$ cat src/rtl/heroe_pkg.sv
// Purpose: shared constants for the obstacle receiver: top-level state codes, hero glyphs, local FSM and type-pipeline entry.
// Latency: n/a (declarations only).
// Backpressure: n/a.
package heroe_pkg;

    // Top-level game states, shared with the top-level FSM
    localparam logic [2:0] OFF   = 3'd0;
    localparam logic [2:0] MENU  = 3'd1;
    localparam logic [2:0] CH    = 3'd2;
    localparam logic [2:0] GAME  = 3'd3;
    localparam logic [2:0] FINAL = 3'd4;
    localparam logic [2:0] PA    = 3'd5;

    // Hero glyphs, segment order {g,f,e,d,c,b,a}
    localparam logic [6:0] SEG_PIE      = 7'b0011100;
    localparam logic [6:0] SEG_SALTO    = 7'b1100011;
    localparam logic [6:0] SEG_AGACHADO = 7'b0001000;
    localparam logic [6:0] SEG_BLANK    = 7'd0;

    // Receiver FSM
    typedef enum logic [1:0] {
        ESPERA  = 2'd0,
        JUEGO   = 2'd1,
        IMPACTO = 2'd2,
        FIN     = 2'd3
    } fase_t;

    // One obstacle slot of the type pipeline
    typedef struct packed {
        logic valid;
        logic alto;
    } tipo_t;

endpackage

$ cat src/rtl/sincronizador_boton.sv
// Purpose: 2-flop synchronizer for an asynchronous button, plus a rising-edge pulse.
// Latency: level 2 clk after the input; edge pulse is 1 clk wide, 2 clk after the rising input.
// Backpressure: none.
// Ports: boton (async in), nivel (synchronized level), flanco (one-clk rising-edge pulse).
module sincronizador_boton (
    input  logic clk,
    input  logic rst_n,
    input  logic boton,
    output logic nivel,
    output logic flanco
);

    // sr[0], sr[1] form the synchronizer; sr[2] is the previous synced level for edge detect
    logic [2:0] sr;

    always_ff @(posedge clk or negedge rst_n) begin
        if (!rst_n) begin
            sr <= '0;
        end else begin
            sr <= {sr[1:0], boton};
        end
    end

    assign nivel  = sr[1];
    assign flanco = sr[1] & ~sr[2];

endmodule

$ cat src/rtl/receptor_obstaculos.sv
// Purpose: tracks obstacles across the three digits, judges avoid/hit at the hero digit, keeps lives/score, drives hero glyph.
// Latency: impacto/gano/perdio pulse 2 clk after the display change that puts an obstacle on the hero digit.
// Backpressure: none; the generator is never stalled, and the PA state freezes all internal state instead.
// Ports: presente (top state), display_obs/tipo_obs (generator stream), btn_salto/btn_agachar (async buttons),
//        vidas, puntos, impacto, gano, perdio, heroe_seg.
module receptor_obstaculos
    import heroe_pkg::*;
#(
    parameter int VIDAS_INI    = 3,
    parameter int META         = 20,
    parameter int SALTO_CICLOS = 13500000,
    parameter int BLINK_CICLOS = 6750000
) (
    input  logic        clk,
    input  logic        rst_n,
    input  logic [2:0]  presente,
    input  logic [20:0] display_obs,
    input  logic [3:0]  tipo_obs,
    input  logic        btn_salto,
    input  logic        btn_agachar,
    output logic [2:0]  vidas,
    output logic [7:0]  puntos,
    output logic        impacto,
    output logic        gano,
    output logic        perdio,
    output logic [6:0]  heroe_seg
);

    localparam int SW   = $clog2(SALTO_CICLOS + 1);
    localparam int BW   = $clog2(BLINK_CICLOS + 1);
    localparam int FASE = (BLINK_CICLOS / 4 > 0) ? BLINK_CICLOS / 4 : 1;
    localparam int FW   = $clog2(FASE + 1);

    localparam logic [SW-1:0] SALTO_LD = SW'(SALTO_CICLOS);
    localparam logic [BW-1:0] BLINK_LD = BW'(BLINK_CICLOS);
    localparam logic [FW-1:0] FASE_LD  = FW'(FASE - 1);
    localparam logic [2:0]    VIDAS_LD = 3'(VIDAS_INI);
    localparam logic [7:0]    META_V   = 8'(META);

    logic          salto_nivel_unused, salto_flanco;
    logic          agachar_nivel, agachar_flanco_unused;
    logic [2:0]    tipo_rsv_unused;
    logic [20:0]   disp_q;
    logic          cambio, cambio_q, llegada, pausa, activo;
    tipo_t         tp2, tp1, tp0;
    logic [SW-1:0] salto_cnt;
    logic [BW-1:0] blink_cnt;
    logic [FW-1:0] fase_cnt;
    logic          apagado;
    fase_t         estado;
    logic          salto_act, agachar_act, esquiva;
    logic [7:0]    puntos_inc;
    logic [2:0]    vidas_dec;
    logic [6:0]    glifo;

    sincronizador_boton u_sync_salto (
        .clk    (clk),
        .rst_n  (rst_n),
        .boton  (btn_salto),
        .nivel  (salto_nivel_unused),
        .flanco (salto_flanco)
    );

    sincronizador_boton u_sync_agachar (
        .clk    (clk),
        .rst_n  (rst_n),
        .boton  (btn_agachar),
        .nivel  (agachar_nivel),
        .flanco (agachar_flanco_unused)
    );

    // Only bit 0 of the type (low/high) matters to the receiver
    assign tipo_rsv_unused = tipo_obs[3:1];

    assign pausa       = (presente == PA);
    assign activo      = (estado == JUEGO) || (estado == IMPACTO);
    assign cambio      = (display_obs != disp_q);
    // cambio_q is a single-cycle flag, so each obstacle is judged exactly once
    assign llegada     = cambio_q & tp0.valid;
    assign salto_act   = (salto_cnt != '0);
    assign agachar_act = agachar_nivel & ~salto_act;
    assign esquiva     = tp0.alto ? agachar_act : salto_act;
    assign puntos_inc  = (puntos == 8'hFF) ? puntos : puntos + 8'd1;
    assign vidas_dec   = (vidas == 3'd0) ? vidas : vidas - 3'd1;
    assign glifo       = salto_act ? SEG_SALTO : (agachar_act ? SEG_AGACHADO : SEG_PIE);

    // Change detect, obstacle type pipeline and jump timer
    always_ff @(posedge clk or negedge rst_n) begin
        if (!rst_n) begin
            disp_q    <= '0;
            cambio_q  <= 1'b0;
            tp2       <= '0;
            tp1       <= '0;
            tp0       <= '0;
            salto_cnt <= '0;
        end else begin
            // disp_q keeps tracking during pause so a paused change is not replayed on resume
            disp_q   <= display_obs;
            cambio_q <= cambio & ~pausa & activo;
            if (estado == ESPERA) begin
                tp2       <= '0;
                tp1       <= '0;
                tp0       <= '0;
                salto_cnt <= '0;
            end else if (!pausa) begin
                if (cambio && activo) begin
                    tp2 <= '{valid: |display_obs[20:14], alto: tipo_obs[0]};
                    tp1 <= tp2;
                    tp0 <= tp1;
                end
                // No re-trigger while a jump is still running
                if (salto_flanco && !salto_act) begin
                    salto_cnt <= SALTO_LD;
                end else if (salto_act) begin
                    salto_cnt <= salto_cnt - SW'(1);
                end
            end
        end
    end

    // Game FSM with registered outputs
    always_ff @(posedge clk or negedge rst_n) begin
        if (!rst_n) begin
            estado    <= ESPERA;
            vidas     <= VIDAS_LD;
            puntos    <= '0;
            impacto   <= 1'b0;
            gano      <= 1'b0;
            perdio    <= 1'b0;
            blink_cnt <= '0;
            fase_cnt  <= '0;
            apagado   <= 1'b0;
            heroe_seg <= SEG_PIE;
        end else begin
            impacto   <= 1'b0;
            gano      <= 1'b0;
            perdio    <= 1'b0;
            heroe_seg <= (estado == IMPACTO && apagado) ? SEG_BLANK : glifo;
            if (!pausa) begin
                case (estado)
                    ESPERA: begin
                        vidas  <= VIDAS_LD;
                        puntos <= '0;
                        if (presente == GAME) estado <= JUEGO;
                    end
                    JUEGO, IMPACTO: begin
                        if (presente != GAME) begin
                            estado <= ESPERA;
                        end else begin
                            if (estado == IMPACTO) begin
                                if (fase_cnt == '0) begin
                                    fase_cnt <= FASE_LD;
                                    apagado  <= ~apagado;
                                end else begin
                                    fase_cnt <= fase_cnt - FW'(1);
                                end
                                if (blink_cnt <= BW'(1)) begin
                                    blink_cnt <= '0;
                                    estado    <= JUEGO;
                                end else begin
                                    blink_cnt <= blink_cnt - BW'(1);
                                end
                            end
                            // Later assignments override the blink-timeout transition
                            if (llegada) begin
                                if (esquiva) begin
                                    puntos <= puntos_inc;
                                    if (puntos_inc == META_V) begin
                                        gano   <= 1'b1;
                                        estado <= FIN;
                                    end
                                end else if (estado == JUEGO) begin
                                    // Hits during IMPACTO are ignored: the hero is invulnerable
                                    impacto <= 1'b1;
                                    vidas   <= vidas_dec;
                                    if (vidas_dec == 3'd0) begin
                                        perdio <= 1'b1;
                                        estado <= FIN;
                                    end else begin
                                        estado    <= IMPACTO;
                                        blink_cnt <= BLINK_LD;
                                        fase_cnt  <= FASE_LD;
                                        apagado   <= 1'b1;
                                    end
                                end
                            end
                        end
                    end
                    FIN: begin
                        if (presente == CH) estado <= ESPERA;
                    end
                    default: estado <= ESPERA;
                endcase
            end
        end
    end

endmodule

$ cat config.mk
export PLATFORM = ihp-sg13g2
export DESIGN_NAME = receptor_obstaculos
export DESIGN_NICKNAME = d
export VERILOG_FILES = /design/src/rtl/heroe_pkg.sv /design/src/rtl/sincronizador_boton.sv /design/src/rtl/receptor_obstaculos.sv
export SDC_FILE = /design/constraint.sdc
export NUM_CORES = 1
export LEC_CHECK = 0
export BUFFER_PORTS_ARGS = -buffer_cell sg13g2_buf_4
export CAP_MARGIN = 20
export CORE_ASPECT_RATIO = 0.9
export CORE_MARGIN = 22
export CORE_UTILIZATION = 40
export DETAILED_ROUTE_END_ITERATION = 10
export SLEW_MARGIN = 20
export SYNTH_ARGS = -nofsm -noshare
export SYNTH_HDL_FRONTEND = slang
export SYNTH_SLANG_ARGS = --single-unit
$ cat constraint.sdc
create_clock -name clk -period 1.6 [get_ports clk]
set_input_delay 0.08 -clock clk [delete_from_list [all_inputs] [get_ports clk]]
set_output_delay 0.08 -clock clk [all_outputs]
set_load 0.05 [all_outputs]
==> summary.txt, run 1 <==
Global route
  • Initial antenna violation count: 0
  • Largest net degree at the start of global routing: 17
  • Total track usage: 0.0679
  • First-pass GRT wire length: 36200 µm
  • Vias in the first global route: 5656
  • Remaining Overflow, GRT: 0

Power and ir drop
  • Clock share of power: 0.381
  • Comb power frac: 0.196
  • PD cells: 753 mW/mm²
  • Sequential power share: 0.423
  • Static Leakage: 967 nW
  • Power Internal: 8.30 mW
  • Tot Pwr: 10.9 mW
  • VDD IR-drop max: 14100 µV
  • Psw: 2.64 mW
  • Switch share: 0.241

STA
  • Pins over their fanout limit: 1
  • Worst-margin pin slew: 398 ps
  • Slew Viols, Final: 0
  • RSZ-0062 raised after global routing: false
  • Final Hold Fails: 0
  • Hold Slack: 36.0 ps
  • Final Skew: 11.1 ps
  • Period Utilization, post-route: 0.956
  • Max-slew headroom: 0.841
  • Final min period: 1530 ps
  • Final setup violation count: 0
  • Fmax: 0.654 GHz
  • Setup TNS Final: 0 ps

Cells and area
  • Commonest non-fill, non-tap cell in the layout: dfrbpq_1
  • Most frequent cells in the layout: dfrbpq_1, buf_1, o21ai_1
  • Share of cells above drive strength 1: 0.142
  • Fillers: 1582
  • Antenna cells: 0
  • P&R area growth vs syn: 26.1%
  • NumNets Final: 910

Setup path
  • CP startpoint: salto_cnt[5]$_DFFE_PN0P_
  • CP Launch Type: register
  • Worst Path Required: 1840 ps
  • Worst EP arrival: 1770 ps
  • Crit path capture type: register
  • Worst setup path class: register to register
  • R2r setup slk: 70 ps
  • Reg2reg end: perdio$_DFF_PN0_
  • Worst r2r path cells: 6
  • Worst-path maximum fanout: 4
  • Worst reg2reg startpoint: salto_cnt[5]$_DFFE_PN0P_

CTS
  • CTS sink cnt: 121
  • CTS tree: done
  • Clock-pin slew on the worst setup and hold paths: 20 ps
  • Root Buffer: buf_8
  • H-tree levels: 5
  • Total CTS buffers: 49
  • Clock latency on the worst-skew pair: 370 ps
  • Clock buffer depth: 3

Routing
  • Residual DRC: 0
  • Total Wirelength: 23000 µm
  • DRT iter0 DRCs: 267
  • Drt pass-1 iters: 4
  • Via density: 6.44
  • WL/cell: 26.0 µm
  • Via count: 5689
  • ANT nets after route: 0

Placement
  • Port bufs: 49
  • Routability cong.: 0.499
  • HPWL after detailed placement: 16400 µm

Hold path
  • WHS Path Cells: 4
  • Hold crit path type: primary input to register
  • WHS Endpoint: estado[0]$_DFFE_PN0P_
  • Worst hold start: presente[1]

Flow run
  • Max-Cap Viols: 0

Synth
  • Area of the mapped netlist: 0.0115 mm²
  • #FFs+latches synth: 121
  • Syn Area/Cell: 16.4 µm²
  • Post-Syn Instances: 704
  • Netlist cell types: 35
  • Syn Nets: 736
  • Top_reg_cell synth: dfrbpq_1
  • Post-synthesis sequential area ratio: 0.514
  • Yosys Warn Count: 1

Outcome
  • Status: complete, but fails checks
  • Failing checks: fanout limit

Die
  • Full die area: 0.0457 mm²
  • Tap cells: 0
  • Ports: 53
  • FP Rows: 42
  • Starting Density: 0.407
  • Core area: 0.0283 mm²
  • Die height: 205 µm
  • Die Wd: 223 µm
-- cell usage after synthesis, types with 9 or more instances --
cell type,count,area share
dfrbpq_1,121,0.51
o21ai_1,71,0.056
nand2_1,60,0.038
nor2_1,54,0.034
a21oi_1,46,0.036
nor3_1,41,0.032
inv_1,35,0.017
buf_1,30,0.019
xnor2_1,27,0.034
nand3_1,26,0.020
nor4_1,24,0.023
nand2b_1,21,0.017
a21o_1,17,0.019
nand4_1,17,0.016
and2_1,16,0.013
nand3b_1,10,0.011
a22oi_1,9,0.0085
nor2b_1,9,0.0071
-- flip-flops by register name, indices dropped and copies added (netlist names), 2 cells and up --
| signal | flops |
|---|---|
| tp1 | 2 |
| blink_cnt | 23 |
| tp0 | 2 |
| heroe_seg | 3 |
| puntos | 8 |
| u_sync_salto.sr | 3 |
| disp_q | 21 |
| u_sync_agachar.sr | 2 |
| fase_cnt | 21 |
| vidas | 3 |
| tp2 | 2 |
| salto_cnt | 24 |
| estado | 2 |
-- worst max-delay path by stage --
| stage | endpoint | slack, ps | cells past startpoint |
|---|---|---|---|
| 2_1_floorplan | estado[1]$_DFFE_PN0P_ | 150 | 8 |
| 3_3_place_gp | fase_cnt[12]$_DFFE_PN0P_ | 80 | 7 |
| 3_5_place_dp | fase_cnt[2]$_DFFE_PN0P_ | 50 | 7 |
| 4_1_cts | fase_cnt[14]$_DFFE_PN0P_ | 30 | 7 |
| 5_1_grt | puntos[7]$_DFFE_PN0P_ | 2 | 7 |
| 6_report | perdio$_DFF_PN0_ | 70 | 6 |
-- metal layers --
| layer | global-route usage | wire length, µm | part of all wire |
|---|---|---|---|
| Metal3 | 0.102 | 9630 | 0.42 |
| Metal2 | 0.175 | 12500 | 0.54 |
| Metal5 | 0 | 8 | 0.00035 |
| Metal4 | 0.00222 | 850 | 0.037 |
-- power by group through the flow --
stage,Sequential (mW),Clock (mW),Combinational [mW]
5_1_grt,4.65,4.37,2.33
3_5_place_dp,4.65,0,2.05
4_1_cts,4.62,4.20,2.12
2_1_floorplan,4.64,0,1.55
6_report,4.63,4.17,2.14
3_3_place_gp,4.64,0,1.99
-- kinds of logic after synthesis --
kind of cell    after synthesis  synth area share
simple gates                316             0.254
compound gates              147             0.124
flops                       121             0.514
buf+inv                      80            0.0549
xor+xnor                     34            0.0428
mux                           6           0.00960
-- cell type report --
class / instances / area (µm²) / area share
Sequential cell: 121 / 5930 / 0.408
Multi-Input combinational cell: 503 / 5000 / 0.344
Timing Repair Buffer: 167 / 1870 / 0.129
Clock buffer: 49 / 1500 / 0.103
Inverter: 36 / 198 / 0.0136
Clock inverter: 7 / 38.1 / 0.00262
-- per-stage QoR --
step	cell area (µm²)	std cells	util	setup WS [ps]
2_1_floorplan	11500	704	-	152
3_3_place_gp	12500	801	0.443	84.3
3_5_place_dp	12500	801	0.443	48.5
4_1_cts	14500	882	0.511	28.5
5_1_grt	14500	883	0.513	1.78
6_report	14500	883	0.513	70.0
-- worst max-delay path, cell delays in order, from the launching register on --
cell	delay, ps
dfrbpq_1	210
nor3_1	160
nand3_1	180
nor3_2	210
mux2_1	240
nor3_1	250
and2_1	170
-- what timing repair did --
action / CTS / global route
setup endpoints to repair: 0 / 42
hold buffers: 25 / 0
setup buffers: 0 / 1
gates resized for setup: 0 / 8
hold endpoints to repair: 26 / 0
Power figures use the tool's default switching activity.
==> run 2, diff against run 1 <==
- BUFFER_PORTS_ARGS: -buffer_cell sg13g2_buf_4 -> -buffer_cell sg13g2_buf_1
==> run 2 against run 1 <==
The flow still finishes with violations (fanout limit). Routed wire length shrank 5.1%. Critical path depth increased by 3. First-iteration DRC count is 1.5% lower. Sequential cell count unchanged. Die area is the same. Core utilization decreased by 0.93 points. Sequential share of layout area rose by 0.76 points. Worst setup slack gained 37 ps. Highest routed layer is now Metal4. Register-to-register slack gained 40 ps. Fmax rose by 2.5%. Sequential power hardly changed. Power decreased by 0.83%.
==> summary.txt, run 2 (synthesis results as in run 1) <==
Global route
  • Initial antenna violation count: 0 (unchanged)
  • Largest net degree at the start of global routing: 17 (unchanged)
  • Remaining Overflow, GRT: 0 (unchanged)
  • Total track usage: 0.0658 (-0.00209)
  • First-pass GRT wire length: 35300 µm (-2.3%)
  • Vias in the first global route: 5669 (+0.23%)

Routing
  • Residual DRC: 0 (unchanged)
  • DR WL Metal4: 705 µm (-17%)
  • WL Metal3: 9810 µm (+1.9%)
  • ANT nets after route: 0 (unchanged)
  • Via count: 5542 (-2.6%)
  • DRT iter0 DRCs: 263 (-1.5%)
  • WL/cell: 24.4 µm (-6.4%)
  • Metal2 Routed Length: 11300 µm (-9.6%)
  • Total Wirelength: 21800 µm (-5.1%)
  • Drt pass-1 iters: 4 (unchanged)
  • Via density: 6.19 (-3.9%)

Cells and area
  • Register area: 0.00593 mm² (unchanged)
  • Share of cells above drive strength 1: 0.0883 (-0.0533)
  • P&R area growth vs syn: 23.8%
  • Largest regs: salto_cnt: 24 flops, blink_cnt: 23 flops
  • Biggest register: salto_cnt
  • Most frequent cells in the layout: buf_1, dfrbpq_1, o21ai_1
  • Fillers: 1607 (+1.6%)
  • Max FFs per register: 24 (unchanged)
  • Antenna cells: 0 (unchanged)
  • NumNets Final: 922 (+1.3%)
  • Multi-input gate area: 0.00500 mm² (about the same)
  • Commonest non-fill, non-tap cell in the layout: buf_1

Hold path
  • WHS Path Cells: 3 (-1)
  • Hold crit path type: primary input to register

Setup path
  • Worst EP arrival: 1730 ps (-40 ps)
  • CP startpoint: salto_cnt[1]$_DFFE_PN0P_
  • Reg2reg end: vidas[2]$_DFFE_PN0P_
  • Worst reg2reg startpoint: salto_cnt[1]$_DFFE_PN0P_
  • CP Launch Type: register
  • CP endpoint: vidas[2]$_DFFE_PN0P_
  • Worst Path Required: 1830 ps (about the same)
  • Worst-path maximum fanout: 8 (+4)
  • Crit path capture type: register
  • R2r setup slk: 110 ps (+40 ps)
  • Worst r2r path cells: 9 (+3)
  • Worst setup path class: register to register

CTS
  • Total CTS buffers: 49 (unchanged)
  • H-tree levels: 5 (unchanged)
  • CTS sink cnt: 121 (unchanged)
  • Clock latency on the worst-skew pair: 360 ps (about the same)
  • Root Buffer: buf_8
  • Clock buffer depth: 3 (unchanged)
  • Clock-pin slew on the worst setup and hold paths: 20 ps (about the same)
  • CTS tree: done

Power and ir drop
  • PD cells: 760 mW/mm² (+1.0%)
  • Static Leakage: 974 nW (+0.68%)
  • VDD IR-drop max: 17700 µV (+26%)

STA
  • Worst setup margin: 107 ps (+37.1 ps)
  • RSZ-0062 raised after global routing: false
  • Pins over their fanout limit: 1 (unchanged)
  • Worst-margin pin slew: 324 ps (-74.2 ps)
  • Slew Viols, Final: 0 (unchanged)
  • Final setup violation count: 0 (unchanged)
  • Final Hold Fails: 0 (unchanged)
  • Period Utilization, post-route: 0.933 (-0.0232)
  • Fmax: 0.670 GHz (+2.5%)
  • Max-slew headroom: 0.871 (+0.0296)
  • Setup TNS Final: 0 ps (unchanged)
  • Final min period: 1490 ps (-37.1 ps)
  • Final Skew: 5.64 ps (-5.45 ps)

Die
  • Die height: 205 µm (unchanged)
  • Core area: 0.0283 mm² (unchanged)
  • Tap cells: 0 (unchanged)
  • Starting Density: 0.407 (unchanged)
  • Ports: 53 (unchanged)
  • Full die area: 0.0457 mm² (unchanged)
  • FP Rows: 42 (unchanged)
  • Die Wd: 223 µm (unchanged)

Placement
  • Worst slack at placement: 79.3 ps (+30.8 ps)
  • Routability cong.: 0.497 (-0.36%)
  • Port bufs: 49 (unchanged)
  • HPWL after detailed placement: 15700 µm (-3.7%)

Flow run
  • Max-Cap Viols: 0 (unchanged)

Outcome
  • Failing checks: fanout limit
  • Status: complete, but fails checks
[run 2: changes by cell type in the layout (fill, tap and decap cells not counted)]
cell,delta
mux2_2,-1
nor2b_1,-1
nor3_2,+1
buf_8,+1
buf_4,-50
nor2b_2,+1
nor3_1,-1
nor4_1,+1
mux2_1,+1
buf_1,+59
buf_2,+3
dlygate4sd3_1,-1
nor4_2,-1
[run 2: final cells by class]
class,count,area share
Clock buffer,49,0.105
Clock inverter,7,0.00267
Inverter,36,0.0139
Multi-Input combinational cell,503,0.350
Sequential cell,121,0.415
Timing Repair Buffer,179,0.113
[run 2: routing by layer]
metal | GRT usage | vias to the layer above | part of all wire
Metal5 | 0 | - | 0
Metal4 | 0.00155 | 0 | 0.032
Metal3 | 0.109 | 101 | 0.45
Metal2 | 0.158 | 2502 | 0.52
Metal1 | - | 2939 | -
[run 2: worst min-delay path by stage]
stage / from / to / slack, ps
global route: presente[2] / estado[0]$_DFFE_PN0P_ / 20
global placement: btn_salto / u_sync_salto.sr[0]$_DFF_PN0_ / 170
floorplan: display_obs[0] / disp_q[0]$_DFF_PN0_ / 110
detailed placement: btn_salto / u_sync_salto.sr[0]$_DFF_PN0_ / 170
CTS: presente[2] / estado[0]$_DFFE_PN0P_ / 10
finish: presente[2] / estado[0]$_DFFE_PN0P_ / 30
[run 2: power by group]
group          internal (mW)  total [mW]  switching [mW]
registers               4.47        4.62           0.155
logic                  0.839        2.09            1.25
clock network           2.97        4.14            1.17
[run 2: repair_timing]
item                                   in CTS  in global routing
setup buffers                               0                  2
hold buffers                               24                  0
endpoints found under the hold margin      25                  0
setup endpoints to repair                   0                 28
resized for setup                           0                  6
[run 2: stage by stage]
stage | instance area, µm² | instances | hold slack (ps) | power (mW) | utilization
global route | 14300 | 895 | 22.2 | 11.3 | 0.504
global placement | 12300 | 813 | 165 | 6.64 | 0.434
CTS | 14200 | 893 | 13.4 | 10.8 | 0.502
floorplan | 11500 | 704 | 112 | 6.19 | -
detailed placement | 12300 | 813 | 165 | 6.66 | 0.434
finish | 14300 | 895 | 26.1 | 10.9 | 0.504
[run 2: critical path, cell delays in order, from the launching register on]
cell and delay (ps):
dfrbpq_1 200, nor3_2 120, nand3_1 150, buf_1 110, nor3_2 160, mux2_1 230, buf_4 110, buf_1 80
nor3_1 120, nor3_1 80
==> run 3, diff against run 2 <==
- CORE_UTILIZATION: 40 -> 32
==> run 3 against run 2 <==
The flow still finishes with violations (fanout limit). Count of clock-buffer cells in the layout is the same. Power grew 1.3%. Sequential power is essentially flat. Largest cell class unchanged. Highest routed layer unchanged.
==> summary.txt, run 3 (synthesis results as in run 1) <==
Outcome
  • Status: complete, but fails checks
  • Failing checks: fanout limit

Setup path
  • Crit-path cells: nor3_2 -> nand3_1 -> buf_1 -> nor3_2 -> mux2_2 -> buf_8 -> a21o_1 -> nor3_2
  • Worst stage delay on the critical path: 290 ps (+60 ps)
  • Worst EP arrival: 1820 ps (+90 ps)
  • Worst Path Required: 1840 ps (about the same)
  • Worst-path maximum fanout: 7 (-1)
  • Crit path capture type: register
  • Crit path top cell by count: nor3_2
  • CP Launch Type: register
  • Worst r2r path cells: 8 (-1)
  • Worst setup path class: register to register
  • Worst path slowest cell: mux2_2

STA
  • Period Utilization, post-route: 0.989 (+0.0555)
  • Final setup violation count: 0 (unchanged)
  • Worst-margin pin slew: 427 ps (+103 ps)
  • RSZ-0062 raised after global routing: true
  • Max-slew headroom: 0.830 (-0.0412)
  • Final min period: 1580 ps (+88.8 ps)
  • Slew Viols, Final: 0 (unchanged)
  • Fmax: 0.632 GHz (-5.6%)
  • Final Hold Fails: 0 (unchanged)
  • Hold Slack: 59.7 ps (+33.6 ps)
  • Final Skew: 18.7 ps (+13.0 ps)
  • Pins over their fanout limit: 1 (unchanged)

Routing
  • DR WL Metal4: 216 µm (-69%)
  • Top layer in use: Metal4
  • WL Metal3: 11000 µm (+12%)
  • DRT iter0 DRCs: 209 (-21%)
  • Via count: 5553 (+0.20%)
  • Metal2 Routed Length: 10900 µm (-3.2%)
  • ANT nets after route: 0 (unchanged)
  • Residual DRC: 0 (unchanged)
  • Total Wirelength: 22100 µm (+1.3%)
  • WL/cell: 24.6 µm (+1.1%)
  • Via density: 6.19 (about the same)
  • Drt pass-1 iters: 4 (unchanged)

Global route
  • Initial antenna violation count: 0 (unchanged)
  • Largest net degree at the start of global routing: 17 (unchanged)
  • Remaining Overflow, GRT: 0 (unchanged)
  • Total track usage: 0.0547 (-0.0111)
  • Vias in the first global route: 5817 (+2.6%)
  • First-pass GRT wire length: 35600 µm (+0.75%)

Cells and area
  • Most frequent cells in the layout: buf_1, dfrbpq_1, o21ai_1
  • Commonest non-fill, non-tap cell in the layout: buf_1
  • P&R area growth vs syn: 24.4%
  • NumNets Final: 924 (+0.22%)
  • Biggest register: salto_cnt
  • Share of cells above drive strength 1: 0.0981 (+0.00984)
  • Max FFs per register: 24 (unchanged)
  • Antenna cells: 0 (unchanged)
  • Layout Utilization: 0.404 (-0.0991)
  • Largest regs: salto_cnt: 24 flops, blink_cnt: 23 flops
  • Fin area: 0.0143 mm² (+0.51%)
  • Non-filler cells, final: 897 (+0.22%)

Placement
  • Placed Cells: 810 (-0.37%)
  • HPWL after detailed placement: 16000 µm (+1.7%)
  • Dpl cell area: 0.0123 mm² (-0.28%)
  • Port bufs: 49 (unchanged)
  • Routability cong.: 0.493 (-0.91%)

Die
  • Full die area: 0.0547 mm² (+20%)
  • Tap cells: 0 (unchanged)
  • Core area: 0.0355 mm² (+25%)
  • Die height: 224 µm (+9.3%)
  • Starting Density: 0.325 (-0.0817)
  • Die Wd: 244 µm (+9.5%)
  • Ports: 53 (unchanged)
  • FP Rows: 47 (+12%)

Power and ir drop
  • PD cells: 766 mW/mm² (+0.82%)
  • VDD IR-drop max: 12600 µV (-29%)
  • Power Internal: 8.36 mW (+0.98%)
  • Switch share: 0.240 (+0.00259)
  • Tot Pwr: 11.0 mW (+1.3%)
  • Sequential power share: 0.422 (-0.004)
  • Static Leakage: 1410 nW (+45%)
  • Psw: 2.64 mW (+2.4%)
  • Clock share of power: 0.378 (-0.003)
  • Comb power frac: 0.200 (+0.007)

CTS
  • CTS tree: done
  • Clock-pin slew on the worst setup and hold paths: 20 ps (about the same)
  • Clock latency on the worst-skew pair: 380 ps (+20 ps)
  • Root Buffer: buf_8
  • Total CTS buffers: 49 (unchanged)
  • Clock buffer depth: 3 (unchanged)
  • H-tree levels: 5 (unchanged)
  • CTS sink cnt: 121 (unchanged)

Flow run
  • Max-Cap Viols: 0 (unchanged)

Hold path
  • Hold crit path type: primary input to async pin
run 3: changes by cell type in the layout (fill, tap and decap cells not counted), sizes merged:
cell and delta:
buf +2
run 3: repair_timing:
item	in CTS	in global routing
setup buffers	0	7
endpoints found under the hold margin	24	0
resized for setup	0	18
hold buffers	24	0
setup endpoints to repair	0	37
run 3: worst paths after layout:
check	from	slack, ps	to
worst max-delay path	salto_cnt[1]$_DFFE_PN0P_	20	puntos[7]$_DFFE_PN0P_
worst min-delay path	rst_n	60	apagado$_DFFE_PN0P_
worst max register to register	salto_cnt[1]$_DFFE_PN0P_	20	puntos[7]$_DFFE_PN0P_
worst min register to register	u_sync_agachar.sr[0]$_DFF_PN0_	200	u_sync_agachar.sr[1]$_DFF_PN0_
max in group asynchronous	rst_n	1030	fase_cnt[13]$_DFFE_PN0P_
min in group clk	presente[2]	70	estado[0]$_DFFE_PN0P_
run 3: power groups by stage:
stage,registers [mW],clock network (mW),logic (mW)
2_1_floorplan,4.64,0,1.55
3_3_place_gp,4.65,0,1.96
3_5_place_dp,4.66,0,1.98
4_1_cts,4.63,4.19,2.03
5_1_grt,4.66,4.37,2.41
6_report,4.64,4.15,2.20
run 3: cell type report:
type	count	area, µm²
Clock buffer	49	1500
Clock inverter	7	38.1
Fill cell	2195	21100
Inverter	36	198
Multi-Input combinational cell	503	5030
Sequential cell	121	5930
Timing Repair Buffer	181	1650
run 3: per-layer routing:
layer,global-route usage,up-vias
Metal3,0.0991,57
Metal5,0,-
Metal4,0,0
Metal1,-,2933
Metal2,0.121,2563
run 3: stage by stage:
step | TNS, ps | worst slack (ps)
2_1_floorplan | 0 | 152
3_5_place_dp | 0 | 21.9
3_3_place_gp | 0 | 96.7
5_1_grt | -67.1 | -28.1
6_report | 0 | 18.3
4_1_cts | 0 | 35.7
run 3: critical path, delay by kind of cell, from the launching register on:
| kind | cells | cell delay [ps] |
|---|---|---|
| AO/OA/AOI/OAI | 1 | 120 |
| flip-flops | 1 | 200 |
| AND/OR/NAND/NOR | 4 | 600 |
| multiplexers | 1 | 290 |
| buffers and inverters | 2 | 250 |
